==> src/rtl/scan_test_pkg.sv <==
// Shared types and defaults for the scan test sequencer and its MISR.
package scan_test_pkg;

    localparam int SIG_W = 16;

    localparam logic [SIG_W-1:0] DEFAULT_LFSR_SEED = 16'hACE1;
    localparam logic [SIG_W-1:0] DEFAULT_LFSR_POLY = 16'hB400;
    localparam logic [SIG_W-1:0] DEFAULT_MISR_POLY = 16'hB400;

    typedef enum logic [2:0] {
        IDLE,
        SHIFT,
        CAPTURE,
        UNLOAD,
        WAIT_BIST,
        DONE
    } state_t;

    // Galois right-shift step used by the pattern generator.
    function automatic logic [SIG_W-1:0] lfsr_step(input logic [SIG_W-1:0] v,
                                                    input logic [SIG_W-1:0] poly);
        return (v >> 1) ^ (v[0] ? poly : '0);
    endfunction

endpackage

==> src/rtl/scan_misr.sv <==
// Serial-input MISR that compacts returned scan data into a signature.
module scan_misr
    import scan_test_pkg::*;
#(
    parameter logic [SIG_W-1:0] POLY = DEFAULT_MISR_POLY
) (
    input  logic             clk,
    input  logic             rst,
    input  logic             clear,
    input  logic             enable,
    input  logic             serial_in,
    output logic [SIG_W-1:0] sig
);

    logic [SIG_W-1:0] sig_q;
    logic [SIG_W-1:0] sig_d;

    always_comb begin
        sig_d = sig_q;
        if (clear) begin
            sig_d = '0;
        end else if (enable) begin
            sig_d = {sig_q[SIG_W-2:0], 1'b0}
                  ^ (sig_q[SIG_W-1] ? POLY : '0)
                  ^ {{(SIG_W-1){1'b0}}, serial_in};
        end
    end

    always_ff @(posedge clk or negedge rst) begin
        if (!rst) begin
            sig_q <= '0;
        end else begin
            sig_q <= sig_d;
        end
    end

    assign sig = sig_q;

endmodule

==> src/rtl/scan_test_ctrl.sv <==
// Scan test sequencer: LFSR pattern load/capture, MISR unload compaction,
// then waits for core BIST and produces a single pass/fail verdict.
module scan_test_ctrl
    import scan_test_pkg::*;
#(
    parameter int               CHAIN_LEN    = 4,
    parameter int               NUM_PATTERNS = 8,
    parameter logic [SIG_W-1:0] LFSR_SEED    = DEFAULT_LFSR_SEED,
    parameter logic [SIG_W-1:0] LFSR_POLY    = DEFAULT_LFSR_POLY,
    parameter logic [SIG_W-1:0] MISR_POLY    = DEFAULT_MISR_POLY,
    parameter logic [SIG_W-1:0] GOLDEN_SIG   = 16'h0000,
    parameter int               BIST_TIMEOUT = 255
) (
    input  logic        clk,
    input  logic        rst,
    input  logic        start,
    input  logic        scan_out,
    input  logic        bist_done,
    input  logic        bist_fail,
    output logic        scan_en,
    output logic        scan_in,
    output logic        busy,
    output logic        done,
    output logic        pass,
    output logic [15:0] signature,
    output logic [7:0]  pattern_cnt
);

    // An all-zero seed would lock the LFSR, so it is replaced by 1.
    localparam logic [SIG_W-1:0] SEED      = (LFSR_SEED == '0) ? 16'h0001 : LFSR_SEED;
    localparam logic [15:0]      LAST_BIT  = 16'(CHAIN_LEN - 1);
    localparam logic [7:0]       LAST_PAT  = 8'(NUM_PATTERNS - 1);
    localparam logic [15:0]      LAST_WAIT = 16'(BIST_TIMEOUT - 1);

    state_t           state_q, state_d;
    logic             start_q;
    logic [SIG_W-1:0] lfsr_q, lfsr_d;
    logic [15:0]      bit_cnt_q, bit_cnt_d;
    logic [15:0]      wait_cnt_q, wait_cnt_d;
    logic [7:0]       pattern_cnt_q, pattern_cnt_d;
    logic             fail_lat_q, fail_lat_d;
    logic             timeout_q, timeout_d;
    logic             scan_en_q, scan_en_d;
    logic             scan_in_q, scan_in_d;
    logic             busy_q, busy_d;
    logic             done_q, done_d;
    logic             pass_q, pass_d;
    logic             misr_clear;
    logic             misr_en;
    logic             start_edge;
    logic [SIG_W-1:0] sig;

    assign start_edge = start & ~start_q;

    always_comb begin
        state_d       = state_q;
        lfsr_d        = lfsr_q;
        bit_cnt_d     = bit_cnt_q;
        wait_cnt_d    = wait_cnt_q;
        pattern_cnt_d = pattern_cnt_q;
        fail_lat_d    = fail_lat_q;
        timeout_d     = timeout_q;
        misr_clear    = 1'b0;
        misr_en       = 1'b0;

        case (state_q)
            IDLE, DONE: begin
                if (start_edge) begin
                    state_d       = SHIFT;
                    lfsr_d        = SEED;
                    bit_cnt_d     = '0;
                    wait_cnt_d    = '0;
                    pattern_cnt_d = '0;
                    fail_lat_d    = 1'b0;
                    timeout_d     = 1'b0;
                    misr_clear    = 1'b1;
                end
            end
            SHIFT: begin
                lfsr_d = lfsr_step(lfsr_q, LFSR_POLY);
                // Pattern 0 unloads pre-test chain content, which is not compacted.
                misr_en = (pattern_cnt_q != '0);
                if (bit_cnt_q == LAST_BIT) begin
                    bit_cnt_d = '0;
                    state_d   = CAPTURE;
                end else begin
                    bit_cnt_d = bit_cnt_q + 16'd1;
                end
            end
            CAPTURE: begin
                pattern_cnt_d = pattern_cnt_q + 8'd1;
                state_d       = (pattern_cnt_q == LAST_PAT) ? UNLOAD : SHIFT;
            end
            UNLOAD: begin
                misr_en = 1'b1;
                if (bit_cnt_q == LAST_BIT) begin
                    bit_cnt_d  = '0;
                    wait_cnt_d = '0;
                    state_d    = WAIT_BIST;
                end else begin
                    bit_cnt_d = bit_cnt_q + 16'd1;
                end
            end
            WAIT_BIST: begin
                if (bist_done) begin
                    fail_lat_d = bist_fail;
                    state_d    = DONE;
                end else if (wait_cnt_q == LAST_WAIT) begin
                    timeout_d = 1'b1;
                    state_d   = DONE;
                end else begin
                    wait_cnt_d = wait_cnt_q + 16'd1;
                end
            end
            default: state_d = IDLE;
        endcase

        // Outputs are registered from the next state so they line up with state_q.
        scan_en_d = (state_d == SHIFT) || (state_d == UNLOAD);
        scan_in_d = (state_d == SHIFT) && lfsr_d[0];
        busy_d    = state_d inside {SHIFT, CAPTURE, UNLOAD, WAIT_BIST};
        done_d    = (state_d == DONE);
        pass_d    = done_d && (sig == GOLDEN_SIG) && !fail_lat_d && !timeout_d;
    end

    always_ff @(posedge clk or negedge rst) begin
        if (!rst) begin
            state_q       <= IDLE;
            start_q       <= 1'b0;
            lfsr_q        <= SEED;
            bit_cnt_q     <= '0;
            wait_cnt_q    <= '0;
            pattern_cnt_q <= '0;
            fail_lat_q    <= 1'b0;
            timeout_q     <= 1'b0;
            scan_en_q     <= 1'b0;
            scan_in_q     <= 1'b0;
            busy_q        <= 1'b0;
            done_q        <= 1'b0;
            pass_q        <= 1'b0;
        end else begin
            state_q       <= state_d;
            start_q       <= start;
            lfsr_q        <= lfsr_d;
            bit_cnt_q     <= bit_cnt_d;
            wait_cnt_q    <= wait_cnt_d;
            pattern_cnt_q <= pattern_cnt_d;
            fail_lat_q    <= fail_lat_d;
            timeout_q     <= timeout_d;
            scan_en_q     <= scan_en_d;
            scan_in_q     <= scan_in_d;
            busy_q        <= busy_d;
            done_q        <= done_d;
            pass_q        <= pass_d;
        end
    end

    scan_misr #(
        .POLY(MISR_POLY)
    ) u_misr (
        .clk      (clk),
        .rst      (rst),
        .clear    (misr_clear),
        .enable   (misr_en),
        .serial_in(scan_out),
        .sig      (sig)
    );

    assign scan_en     = scan_en_q;
    assign scan_in     = scan_in_q;
    assign busy        = busy_q;
    assign done        = done_q;
    assign pass        = pass_q;
    assign signature   = sig;
    assign pattern_cnt = pattern_cnt_q;

endmodule

==> config.mk <==
export PLATFORM = ihp-sg13g2
export DESIGN_NAME = scan_test_ctrl
export DESIGN_NICKNAME = d
export VERILOG_FILES = /design/src/rtl/scan_test_pkg.sv /design/src/rtl/scan_misr.sv /design/src/rtl/scan_test_ctrl.sv
export SDC_FILE = /design/constraint.sdc
export NUM_CORES = 1
export LEC_CHECK = 0
export BUFFER_PORTS_ARGS = -buffer_cell sg13g2_buf_2
export CAP_MARGIN = 20
export CORE_MARGIN = 24
export CORE_UTILIZATION = 30
export CTS_BUF_LIST = sg13g2_buf_8
export CTS_CLUSTER_SIZE = 4
export DETAILED_ROUTE_END_ITERATION = 16
export GPL_TIMING_DRIVEN = 0
export SLEW_MARGIN = 10
export SYNTH_ARGS = -nofsm -noshare
export SYNTH_HDL_FRONTEND = slang
export SYNTH_SLANG_ARGS = --single-unit
==> constraint.sdc <==
create_clock -name clk -period 1.1 [get_ports clk]
set_input_delay 0.055 -clock clk [delete_from_list [all_inputs] [get_ports clk]]
set_output_delay 0.055 -clock clk [all_outputs]
set_load 0.01 [all_outputs]
# Word-level counts from Yosys, hierarchy flattened
# Index checks and enable logic that the tools add are counted.
[word_totals]
regBits = 83
input_bits = 6
out_inout_bits = 29
wordCells = 94
[op_classes]
add_sub_neg = 3
n_eq_ne = 17
muxes = 32
bitwise = 5
reduce_logical = 22
[ops]
columns = ["op", "count"]
rows = [
  ["$mux W16", 10],
  ["$pmux W16 S2", 2],
  ["$pmux W16 S3", 1],
  ["$add A16 B1 Y16 const B", 2],
  ["$eq A16 B2 Y1 const B", 1],
  ["$eq A16 B8 Y1 const B", 1],
  ["$logic_not A16 Y1", 1],
  ["$pmux W8 S2", 1],
  ["$xor A15 B16 Y16", 1],
  ["$xor A16 B1 Y16", 1],
  ["$xor A16 B16 Y16", 1],
  ["$mux W3", 5],
  ["$pmux W3 S5", 1],
  ["$eq A3 B2 Y1 const B", 4],
  ["$eq A3 B3 Y1 const B", 4],
  ["$add A8 B1 Y8 const B", 1],
  ["$eq A8 B3 Y1 const B", 1],
  ["$mux W8", 1],
  ["$ne A2 B2 Y1 const B", 4],
  ["$reduce_bool A2 Y1", 4],
  ["$reduce_bool A8 Y1", 1],
  ["$mux W1", 7],
  ["$eq A3 B1 Y1 const B", 2],
  ["$pmux W1 S2", 3],
  ["other kinds (12)", 19],
]

# Longest topological paths before layout
# Gate-level depths: netlist (run 1).
[depth]
word_depth = 8
depth_mapped = 10
mapped_depth_nobuf = 6

# Hierarchy
# Synthesis (run 1) repeated with hierarchy kept, for this count alone.
[unflattened]
hier_cells = 426
hier_area_um2 = 7437.2
[by_module_without_submodules]
columns = ["module", "n_inst", "cells_each", "area_each_um2", "seq_area_each_um2"]
rows = [
  ["scan_test_ctrl", 1, 357, 6119.9, 3282.2],
  ["scan_misr", 1, 69, 1317.3, 783.8],
]

# Worst setup path after synthesis (run 1)
# Ideal clock, no wire load.
[synth_timing]
kind = "register -> register"
from = "register state_q[2]"
to = "register wait_cnt_q[11]"
setup_time_ns = 0.124
arrival_time_ns = 1.127
required_time_ns = 0.976
slack_ns = -0.151
stages_incl_launch_ff = 11
path_buffers = 4
period_less_slack_ns = 1.251
cell_sequence = "dfrbpq_1 -> buf_16 -> xnor2_1 -> and3_1 -> buf_8 -> nor2_2 -> a221oi_1 -> buf_4 -> buf_8 -> nand3_1 -> a21oi_2"
[synth_via]
elab_chain_len = 4
word_cells_on_any_way = 12
cone_classes = "eq/ne (7); mux (1); reduce/logical (4)"
[synth_lines]
columns = ["element", "line_no", "rtl"]
rows = [
  ["start: declaration", "scan_test_ctrl.sv:35", "state_t state_q, state_d;"],
  ["start signal: assignment", "scan_test_ctrl.sv:142", "state_q <= state_d;"],
  ["$eq A3 B3 Y1 / $logic_not A3 Y1 (equally long branches)", "scan_test_ctrl.sv:66", "case (state_q)"],
  ["$reduce_or A2 Y1", "scan_test_ctrl.sv:66", ""],
  ["$ne A2 B2 Y1 (no source line) / $reduce_bool A3 Y1 (equally long branches)", "--", ""],
  ["$reduce_and A5 Y1 (no source line)", "--", ""],
  ["end signal: assignment", "scan_test_ctrl.sv:146", "wait_cnt_q <= wait_cnt_d;"],
  ["end: declaration", "scan_test_ctrl.sv:39", "logic [15:0] wait_cnt_q, wait_cnt_d;"],
]
# Parallel ways exist; a longest one is shown, timed or not.
# A chain may end at the register's enable or synchronous reset.

# Final worst setup path (run 1)
[layout_timing]
from = "register bit_cnt_q[4]"
to = "register wait_cnt_q[9]"
[layout_via]
elab_chain_len = 3
[layout_lines]
columns = ["element", "line_no", "rtl"]
rows = [
  ["start: declaration", "scan_test_ctrl.sv:38", "logic [15:0] bit_cnt_q, bit_cnt_d;"],
  ["start signal: assignment", "scan_test_ctrl.sv:145", "bit_cnt_q <= bit_cnt_d;"],
  ["$eq A16 B2 Y1", "scan_test_ctrl.sv:96", "if (bit_cnt_q == LAST_BIT) begin"],
  ["$ne A2 B2 Y1 (no source line)", "--", ""],
  ["$reduce_and A5 Y1 (no source line)", "--", ""],
]
# Every way passes these cells.

==> results.sh, run 1 <==
export IMPL_well_tap_count=0
export IMPL_pwr_density_cell_nw_per_um2=1330
export IMPL_worst_pin_slew_ns=0.259
export IMPL_peakVddDrop_mv=25.4
export IMPL_yosys_top_cells_area="dfrbpq_1, nand3_1, o21ai_1, nor2_1, a21oi_1"
export IMPL_area_growth_pct=35.6
export IMPL_wl_per_cell_um=26.8
export IMPL_coreArea_um2=24800
export IMPL_clkSlewWorstSetupHoldPaths_ns=0.03
export IMPL_clk_path_buf_depth=2
export IMPL_period_share_pct=130
export IMPL_initial_core_util_pct=31.1
export IMPL_diodes=0
export IMPL_syn_avg_cell_area_um2=17.3
export IMPL_core_rowCount=41
export IMPL_yosysTopAreaCellShare_pct=52.6
export IMPL_required_ns=1.21
export IMPL_cts_buffers=17
export IMPL_start_kind="register"
export IMPL_fillers=1453
export IMPL_postRouteAntennaNets=0
export IMPL_synth_simple_gate_area_share_pct=22.4
export IMPL_drv_fanout=1
export IMPL_grt_setup_unrepaired="yes"
export IMPL_synth_seq_cells=83
export IMPL_wl_metal2_um=9040
export IMPL_violations="max-fanout violations, negative setup slack"
export IMPL_ys_warn_count=1
export IMPL_yosysSeqAreaShare_pct=52.6
export IMPL_cts_root_buffer_cell="buf_8"
export IMPL_portBuffers=34
export IMPL_synthMuxAreaShare_pct=3.05
export IMPL_die_w_um=209
export IMPL_wl_metal4_um=435
export IMPL_vias=3736
export IMPL_finalHoldViolCount=0
export IMPL_grt_pass1_wl_um=24900
export IMPL_max_freq_mhz=702
export IMPL_gp_congestion=0.480
export IMPL_grt_overflow=0
export IMPL_pre_cts_slack_ns=-0.742
export IMPL_wl_metal3_um=6780
export IMPL_critPathArrivalTime_ns=1.53
export IMPL_final_setup_skew_ns=0.00605
export IMPL_grt_max_degree=17
export IMPL_synth_compound_area_share_pct=10.7
export IMPL_drive_gt1_share_pct=30.9
export IMPL_worstPathMaxFanout=8
export IMPL_dieArea_um2=43500
export IMPL_antenna_found_initial=0
export IMPL_syn_inst=446
export IMPL_drt_initial_drc_count=155
export IMPL_synth_xor_area_share_pct=4.13
export IMPL_dr_pass1_iters=4
export IMPL_slew_viol_final=0
export IMPL_nNetsFinal=602
export IMPL_drt_total_wl_um=16300
export IMPL_syn_area_um2=7730
export IMPL_place_hpwl_um=10800
export IMPL_drc=0
export IMPL_status="finished, violations left"
export IMPL_insertion_delay_ns=0.23
export IMPL_die_y_um=209
export IMPL_setup_tns_ns=-12.30
export IMPL_cts_sinks=83
export IMPL_critPathKind="reg2reg"
export IMPL_finalWorstSetupSlack_ns=-0.325
export IMPL_synth_nets=452
export IMPL_slew_headroom_pct=89.7
export IMPL_cts_max_level=4
export IMPL_grt_pass1_vias=3821
export IMPL_cts_tree="built"
export IMPL_grt_use_total_pct=4.99
export IMPL_io_pins=35
export IMPL_drv_cap=0
export IMPL_whs_ns=0.130
export IMPL_finalSetupViolCount=73
export IMPL_post_route_min_period_ns=1.42
export IMPL_synth_comb_area_leader="simple AND/OR/NAND/NOR gates"
export IMPL_synth_cell_type_count=37
export IMPL_cp_end_kind="register"
export IMPL_via_per_inst=6.14
export IMPL_p_leak_nw=992
export IMPL_hold_class="in2reg"
export IMPL_yosys_area_top_type="dfrbpq_1"
-- metal layers --
layer	GRT usage, %	share of wire, %
Metal3	7.61	42
Metal4	0.113	2.7
Metal5	0	0.11
Metal2	12.8	56
-- kinds of logic (layout without fill, tap and decap cells) --
kind of cell,count (synthesis),in the layout
AOI/OAI and AO/OA,81,81
xor gates and xnor gates,22,22
buffers and inverters,61,223
DFF,83,83
muxes,13,13
and+or+nand+nor,186,186
-- cell type report --
cell class | count | area, µm² | area share (%)
timing repair buffer | 133 | 1820 | 17.4
clock buffer | 17 | 401 | 3.82
clock inverter | 14 | 76.2 | 0.727
buffer | 26 | 586 | 5.59
inverter | 33 | 191 | 1.82
multi-input combinational | 302 | 3310 | 31.6
sequential | 83 | 4100 | 39.1
-- path summary, 6_finish.rpt --
path,cells after the start,startpoint,slack (ns),end
worst min-delay path,3,bist_done,0.13,timeout_q
max in group asynchronous,4,rst,0.32,wait_cnt_q[2]
min in group asynchronous,2,rst,0.20,wait_cnt_q[6]
worst max-delay path,9,bit_cnt_q[4],-0.32,wait_cnt_q[9]
worst max register to register,9,bit_cnt_q[4],-0.32,wait_cnt_q[9]
worst min register to register,1,lfsr_q[15],0.28,lfsr_q[14]
-- per-stage QoR --
stage                     instance area (µm²)  utilization, %  std cells  total power [W]
final                                   10500            42.2        608           0.0140
after global routing                    10500            42.2        608           0.0145
after CTS                               10100            40.6        591           0.0133
after detailed placement                 8320            33.5        512          0.00948
after global placement                   8090            32.6        480          0.00925
after floorplan                          7780               -        446          0.00834
-- registers in the layout, summed over array words and instances (netlist names) --
signal	cells
state_q	3
u_misr.sig	16
scan_en	1
pass	1
busy	1
scan_in	1
start_q	1
pattern_cnt	8
wait_cnt_q	16
done	1
fail_lat_q	1
lfsr_q	16
bit_cnt_q	16
timeout_q	1
-- repair_timing --
action | 4_1_cts | 5_1_grt
cloned | 0 | 0
hold endpoints to repair | 2 | 0
setup endpoints to repair | 80 | 82
hold buffers | 2 | 0
gates resized for setup | 112 | 50
pin swaps | 50 | 34
setup buffers | 50 | 19
-- worst max-delay path, stage by stage, from the launching register on --
cell	delay [ns]
dfrbpq_2	0.20
nor4_2	0.14
and3_2	0.18
nand2_2	0.07
a221oi_1	0.19
buf_4	0.17
buf_8	0.08
buf_16	0.07
nand3_1	0.11
a21oi_2	0.08
-- power breakdown --
part           switching, W  internal, W
clock              0.000825      0.00116
combinational       0.00242      0.00368
sequential         0.000459      0.00541
total               0.00370       0.0103
-- placed cells by master (no fill, tap or decap), drive strengths merged, types with 13 or more instances in the layout --
cell type / instances
a21o: 18
a21oi: 29
and2: 23
buf: 174
dfrbpq: 83
inv: 47
mux2: 13
nand2: 22
nand3: 44
nor2: 37
nor4: 14
o21ai: 29
-- synth_stat cells (all sizes together) --
master,count
inv,33
nor4,14
mux2,13
or3,5
nand2b,6
and4,3
nand4,10
o21ai,29
dfrbpq,83
or2,5
a21oi,29
a21o,18
and3,3
nand2,22
nand3b,1
xnor2,10
and2,23
nor3,9
a221oi,3
xor2,12
nor2,37
buf,28
nor2b,4
a22oi,2
nand3,44
No activity file was read; power rests on OpenSTA's default activity.
==> run 2, diff against run 1 <==
- CORE_MARGIN: 24 -> 20
==> run 2 against run 1 <==
The run still ends with max-fanout violations, negative setup slack unresolved; sequential power hardly changed; die area shrank 7.5%; combinational power rose by 1%; flip-flop and latch count unchanged; global-route usage grew 0.55 points; critical endpoint is now wait_cnt_q[11].
==> results.sh, run 2 (synthesis gave the netlist of run 1 again) <==
export IMPL_peakVddDrop_mv=15.8
export IMPL_cts_sinks=83
export IMPL_grt_pass1_wl_um=25500
export IMPL_cts_root_buffer_cell="buf_8"
export IMPL_area_growth_pct=35.9
export IMPL_vias=3745
export IMPL_cts_buffers=17
export IMPL_initial_core_util_pct=31.1
export IMPL_core_rowCount=41
export IMPL_nNetsFinal=609
export IMPL_violations="max-fanout violations, negative setup slack"
export IMPL_wl_metal4_um=694
export IMPL_hold_class="in2reg"
export IMPL_dieArea_um2=40200
export IMPL_clk_path_buf_depth=2
export IMPL_clkSlewWorstSetupHoldPaths_ns=0.03
export IMPL_status="finished, violations left"
export IMPL_finalSetupViolCount=79
export IMPL_wl_metal2_um=9180
export IMPL_setup_tns_ns=-14.82
export IMPL_final_setup_skew_ns=0.00804
export IMPL_p_int_w=0.0103
export IMPL_grt_overflow=0
export IMPL_cts_tree="built"
export IMPL_via_per_inst=6.10
export IMPL_critPathKind="reg2reg"
export IMPL_post_route_min_period_ns=1.40
export IMPL_dp_cells=513
export IMPL_coreArea_um2=24800
export IMPL_wl_metal3_um=6720
export IMPL_gp_congestion=0.484
export IMPL_die_w_um=201
export IMPL_grt_setup_unrepaired="yes"
export IMPL_required_ns=1.21
export IMPL_drc=0
export IMPL_drv_fanout=1
export IMPL_grt_pass1_vias=3910
export IMPL_insertion_delay_ns=0.23
export IMPL_dr_pass1_iters=4
export IMPL_max_freq_mhz=714
export IMPL_period_share_pct=127
export IMPL_portBuffers=34
export IMPL_pwr_density_cell_nw_per_um2=1330
export IMPL_worst_pin_slew_ns=0.274
export IMPL_critPathArrivalTime_ns=1.51
export IMPL_pre_cts_slack_ns=-0.740
export IMPL_stdcell_count=614
export IMPL_drt_initial_drc_count=198
export IMPL_whs_ns=0.0281
export IMPL_finalHoldViolCount=0
export IMPL_drv_cap=0
export IMPL_worstPathMaxFanout=8
export IMPL_die_y_um=201
export IMPL_switching_share_pct=26.6
export IMPL_place_hpwl_um=10800
export IMPL_final_common_cell="buf_1"
export IMPL_wl_per_cell_um=27.1
export IMPL_sequentialPowerShare_pct=41.8
export IMPL_fillers=1445
export IMPL_p_switching_w=0.00372
export IMPL_finalWorstSetupSlack_ns=-0.301
export IMPL_grt_max_degree=17
export IMPL_grt_use_total_pct=5.53
export IMPL_drt_total_wl_um=16600
export IMPL_postRouteAntennaNets=0
export IMPL_p_leak_nw=992
export IMPL_cp_end_kind="register"
export IMPL_antenna_found_initial=0
export IMPL_cts_max_level=4
export IMPL_most_common_layout_cells="buf_1, dfrbpq_1, buf_2"
export IMPL_well_tap_count=0
export IMPL_diodes=0
export IMPL_drive_gt1_share_pct=30.8
export IMPL_slew_headroom_pct=89.1
export IMPL_start_kind="register"
export IMPL_clock_power_share_pct=14.2
export IMPL_slew_viol_final=0
export IMPL_pwr_share_comb_pct=44.0
export IMPL_io_pins=35
## run 2: worst paths after layout
path	startpoint	endpoint	slack [ns]	depth (start not counted)
max	state_q[2]	wait_cnt_q[11]	-0.30	10
max reg2reg	state_q[2]	wait_cnt_q[11]	-0.30	10
min	scan_out	u_misr.sig[0]	0.03	3
min reg2reg	lfsr_q[15]	lfsr_q[14]	0.27	1
max in group asynchronous	rst	lfsr_q[12]	0.24	5
min in group asynchronous	rst	lfsr_q[6]	0.30	3
## run 2: critical path, cell delays in order, from the launching register on
cell and delay (ns):
dfrbpq_2 0.20, xnor2_1 0.15, buf_1 0.10, and3_2 0.16, nor2_2 0.04, a221oi_1 0.12, buf_4 0.16, buf_8 0.08
buf_16 0.07, nand3_1 0.09, a21oi_2 0.09
## run 2: layer usage
metal	share of wire (%)	GRT usage [%]
Metal2	55	14.3
Metal3	40	8.33
Metal4	4.2	0.222
Metal5	0.19	0
## run 2: timing repair
| action | in CTS | in global routing |
|---|---|---|
| pin swaps | 50 | 55 |
| hold endpoints to repair | 1 | 0 |
| endpoints found under the setup margin | 79 | 80 |
| setup buffers | 66 | 22 |
| hold buffers | 1 | 0 |
| resized for setup | 131 | 44 |
## run 2: final cells by class
cell class              count  area (µm²)  area share (%)
clock inverters            13        70.8           0.674
inverters                  33         191            1.81
multi-input cells         302        3320            31.6
clock buffers              17         401            3.82
repair buffers            143        1950            18.5
plain buffers              23         479            4.56
flip-flops and latches     83        4100            39.0
## run 2: power by group through the flow
| stage | sequential [W] | combinational [W] | clock, W |
|---|---|---|---|
| 2_1_floorplan | 0.00583 | 0.00251 | 0 |
| 4_1_cts | 0.00583 | 0.00568 | 0.00201 |
| 3_3_place_gp | 0.00584 | 0.00339 | 0 |
| 3_5_place_dp | 0.00586 | 0.00359 | 0 |
| 5_1_grt | 0.00594 | 0.00659 | 0.00212 |
| 6_report | 0.00585 | 0.00616 | 0.00198 |
## run 2: per-stage QoR
stage	total power, W	instance area [µm²]	util (%)
after CTS	0.0135	10200	41.2
after detailed placement	0.00945	8330	33.5
after global placement	0.00923	8090	32.6
final	0.0140	10500	42.3
after global routing	0.0146	10500	42.3
after floorplan	0.00834	7780	-
==> run 3, diff against run 2 <==
- CORE_UTILIZATION: 30 -> 26
==> run 3 against run 2 <==
The run still ends with max-fanout violations, negative setup slack unresolved; worst hold slack gained 0.074 ns; design area grew 3.9%; utilization shrank 4.1 points; power grew 7.0%; clock power is essentially flat; die area grew 12%; global-route usage shrank 0.40 points; combinational power grew 15%; critical path type unchanged; largest cell class unchanged; largest power group unchanged.
==> results.sh, run 3 (synthesis gave the netlist of run 1 again) <==
export IMPL_path_cells="buf_8, buf_16, a21oi_2, o21ai_1, buf_2, nand4_1, buf_2, buf_8, or3_1, a21oi_2"
export IMPL_status="finished, violations left"
export IMPL_clkSlewWorstSetupHoldPaths_ns=0.03
export IMPL_vias=4054
export IMPL_power_total_w=0.0150
export IMPL_grt_use_total_pct=5.13
export IMPL_fin_util_pct=38.2
export IMPL_diodes=0
export IMPL_portBuffers=34
export IMPL_place_hpwl_um=11300
export IMPL_switching_share_pct=27.2
export IMPL_finalSetupViolCount=81
export IMPL_required_ns=1.20
export IMPL_cts_tree="built"
export IMPL_hold_class="in2reg"
export IMPL_slew_viol_final=0
export IMPL_clock_power_share_pct=13.4
export IMPL_path_buf_inv=5
export IMPL_cts_sinks=83
export IMPL_critPathKind="reg2reg"
export IMPL_drt_initial_drc_count=272
export IMPL_via_per_inst=6.40
export IMPL_io_pins=35
export IMPL_coreArea_um2=28600
export IMPL_peakVddDrop_mv=14.0
export IMPL_critPathArrivalTime_ns=1.52
export IMPL_max_freq_mhz=706
export IMPL_slowest_stage="dfrbpq_2"
export IMPL_drv_cap=0
export IMPL_drv_fanout=1
export IMPL_wl_per_cell_um=28.9
export IMPL_dieArea_um2=45100
export IMPL_pre_cts_slack_ns=-0.778
export IMPL_finalHoldViolCount=0
export IMPL_insertion_delay_ns=0.23
export IMPL_drive_gt1_share_pct=32.4
export IMPL_cts_max_level=4
export IMPL_max_stage_delay_ns=0.21
export IMPL_crit_family="buffers and inverters"
export IMPL_dr_pass1_iters=5
export IMPL_cts_root_buffer_cell="buf_8"
export IMPL_worstPathMaxFanout=8
export IMPL_gp_congestion=0.485
export IMPL_grt_max_degree=17
export IMPL_violations="max-fanout violations, negative setup slack"
export IMPL_well_tap_count=0
export IMPL_finalWorstSetupSlack_ns=-0.316
export IMPL_post_route_min_period_ns=1.42
export IMPL_nNetsFinal=626
export IMPL_final_setup_skew_ns=0.00478
export IMPL_grt_overflow=0
export IMPL_grt_pass1_vias=3839
export IMPL_core_rowCount=44
export IMPL_antenna_found_initial=0
export IMPL_clk_path_buf_depth=2
export IMPL_die_w_um=212
export IMPL_cp_end_kind="register"
export IMPL_grt_pass1_wl_um=26700
export IMPL_pwr_share_comb_pct=47.3
export IMPL_start_kind="register"
export IMPL_drt_total_wl_um=18300
export IMPL_most_common_layout_cells="buf_1, dfrbpq_1, buf_2"
export IMPL_postRouteAntennaNets=0
export IMPL_setup_tns_ns=-15.84
export IMPL_worst_pin_slew_ns=0.312
export IMPL_cts_buffers=17
export IMPL_initial_core_util_pct=27.1
export IMPL_area_growth_pct=41.1
export IMPL_die_y_um=212
export IMPL_pwr_density_cell_nw_per_um2=1370
export IMPL_period_share_pct=129
export IMPL_p_leak_nw=1210
export IMPL_final_common_cell="buf_1"
export IMPL_slew_headroom_pct=87.6
export IMPL_p_int_w=0.0109
export IMPL_drc=0
export IMPL_grt_setup_unrepaired="yes"
export IMPL_p_switching_w=0.00408
export IMPL_sequentialPowerShare_pct=39.3
-- run 3: cell count changes in the layout (fill, tap and decap cells not counted), moves of 2 or more --
cell      change
dfrbpq_1      -4
buf_8         -6
a21oi_2       +7
buf_1        +11
a21oi_1       -7
buf_16        +8
buf_2         +2
dfrbpq_2      +4
inv_1         +2
-- run 3: path summary, 6_finish.rpt --
path,slack [ns],startpoint,end,depth (start not counted)
max reg2reg,-0.32,state_q[0],bit_cnt_q[13],10
max in group asynchronous,0.24,rst,u_misr.sig[14],5
min,0.10,bist_fail,fail_lat_q,4
max,-0.32,state_q[0],bit_cnt_q[13],10
min reg2reg,0.28,lfsr_q[5],lfsr_q[4],1
min in group asynchronous,0.34,rst,lfsr_q[10],3
-- run 3: what timing repair did --
item	in CTS	in global routing
hold buffers	2	0
gates resized for setup	129	64
pin swaps	50	49
setup buffers	67	39
setup endpoints to repair	81	82
hold endpoints to repair	2	0
-- run 3: power by group through the flow --
stage                     Sequential (W)  Clock, W  Combinational [W]
after floorplan                  0.00583         0            0.00251
after global placement           0.00584         0            0.00338
after detailed placement         0.00587         0            0.00363
after CTS                        0.00585   0.00204            0.00587
after global routing             0.00596   0.00217            0.00751
final                            0.00589   0.00200            0.00708
-- run 3: layer usage --
metal	GRT usage (%)	wire length, µm	vias to the layer above
Metal1	-	-	1968
Metal5	0	35	-
Metal2	14.4	10400	1905
Metal4	0.138	1020	4
Metal3	6.90	6830	177
-- run 3: final cells by class --
cell class,instances,area (µm²)
clock buffer,17,401
inverter,33,191
sequential,83,4110
clock inverter,15,81.6
fill,1694,17700
buffer,21,441
multi-input combinational,302,3350
timing repair buffer,162,2340
-- run 3: worst min-delay path: cells and delay by family --
kind,cells,cell delay (ns)
buf+inv,2,0.10
simple gates,2,0.15
-- run 3: through the flow --
step	hold WS, ns	std cells	cell area [µm²]
final	0.102	633	10900
after global routing	0.106	633	10900
after CTS	0.0845	604	10200
after detailed placement	0.158	512	8320
after global placement	0.156	480	8090
after floorplan	0.0872	446	7780
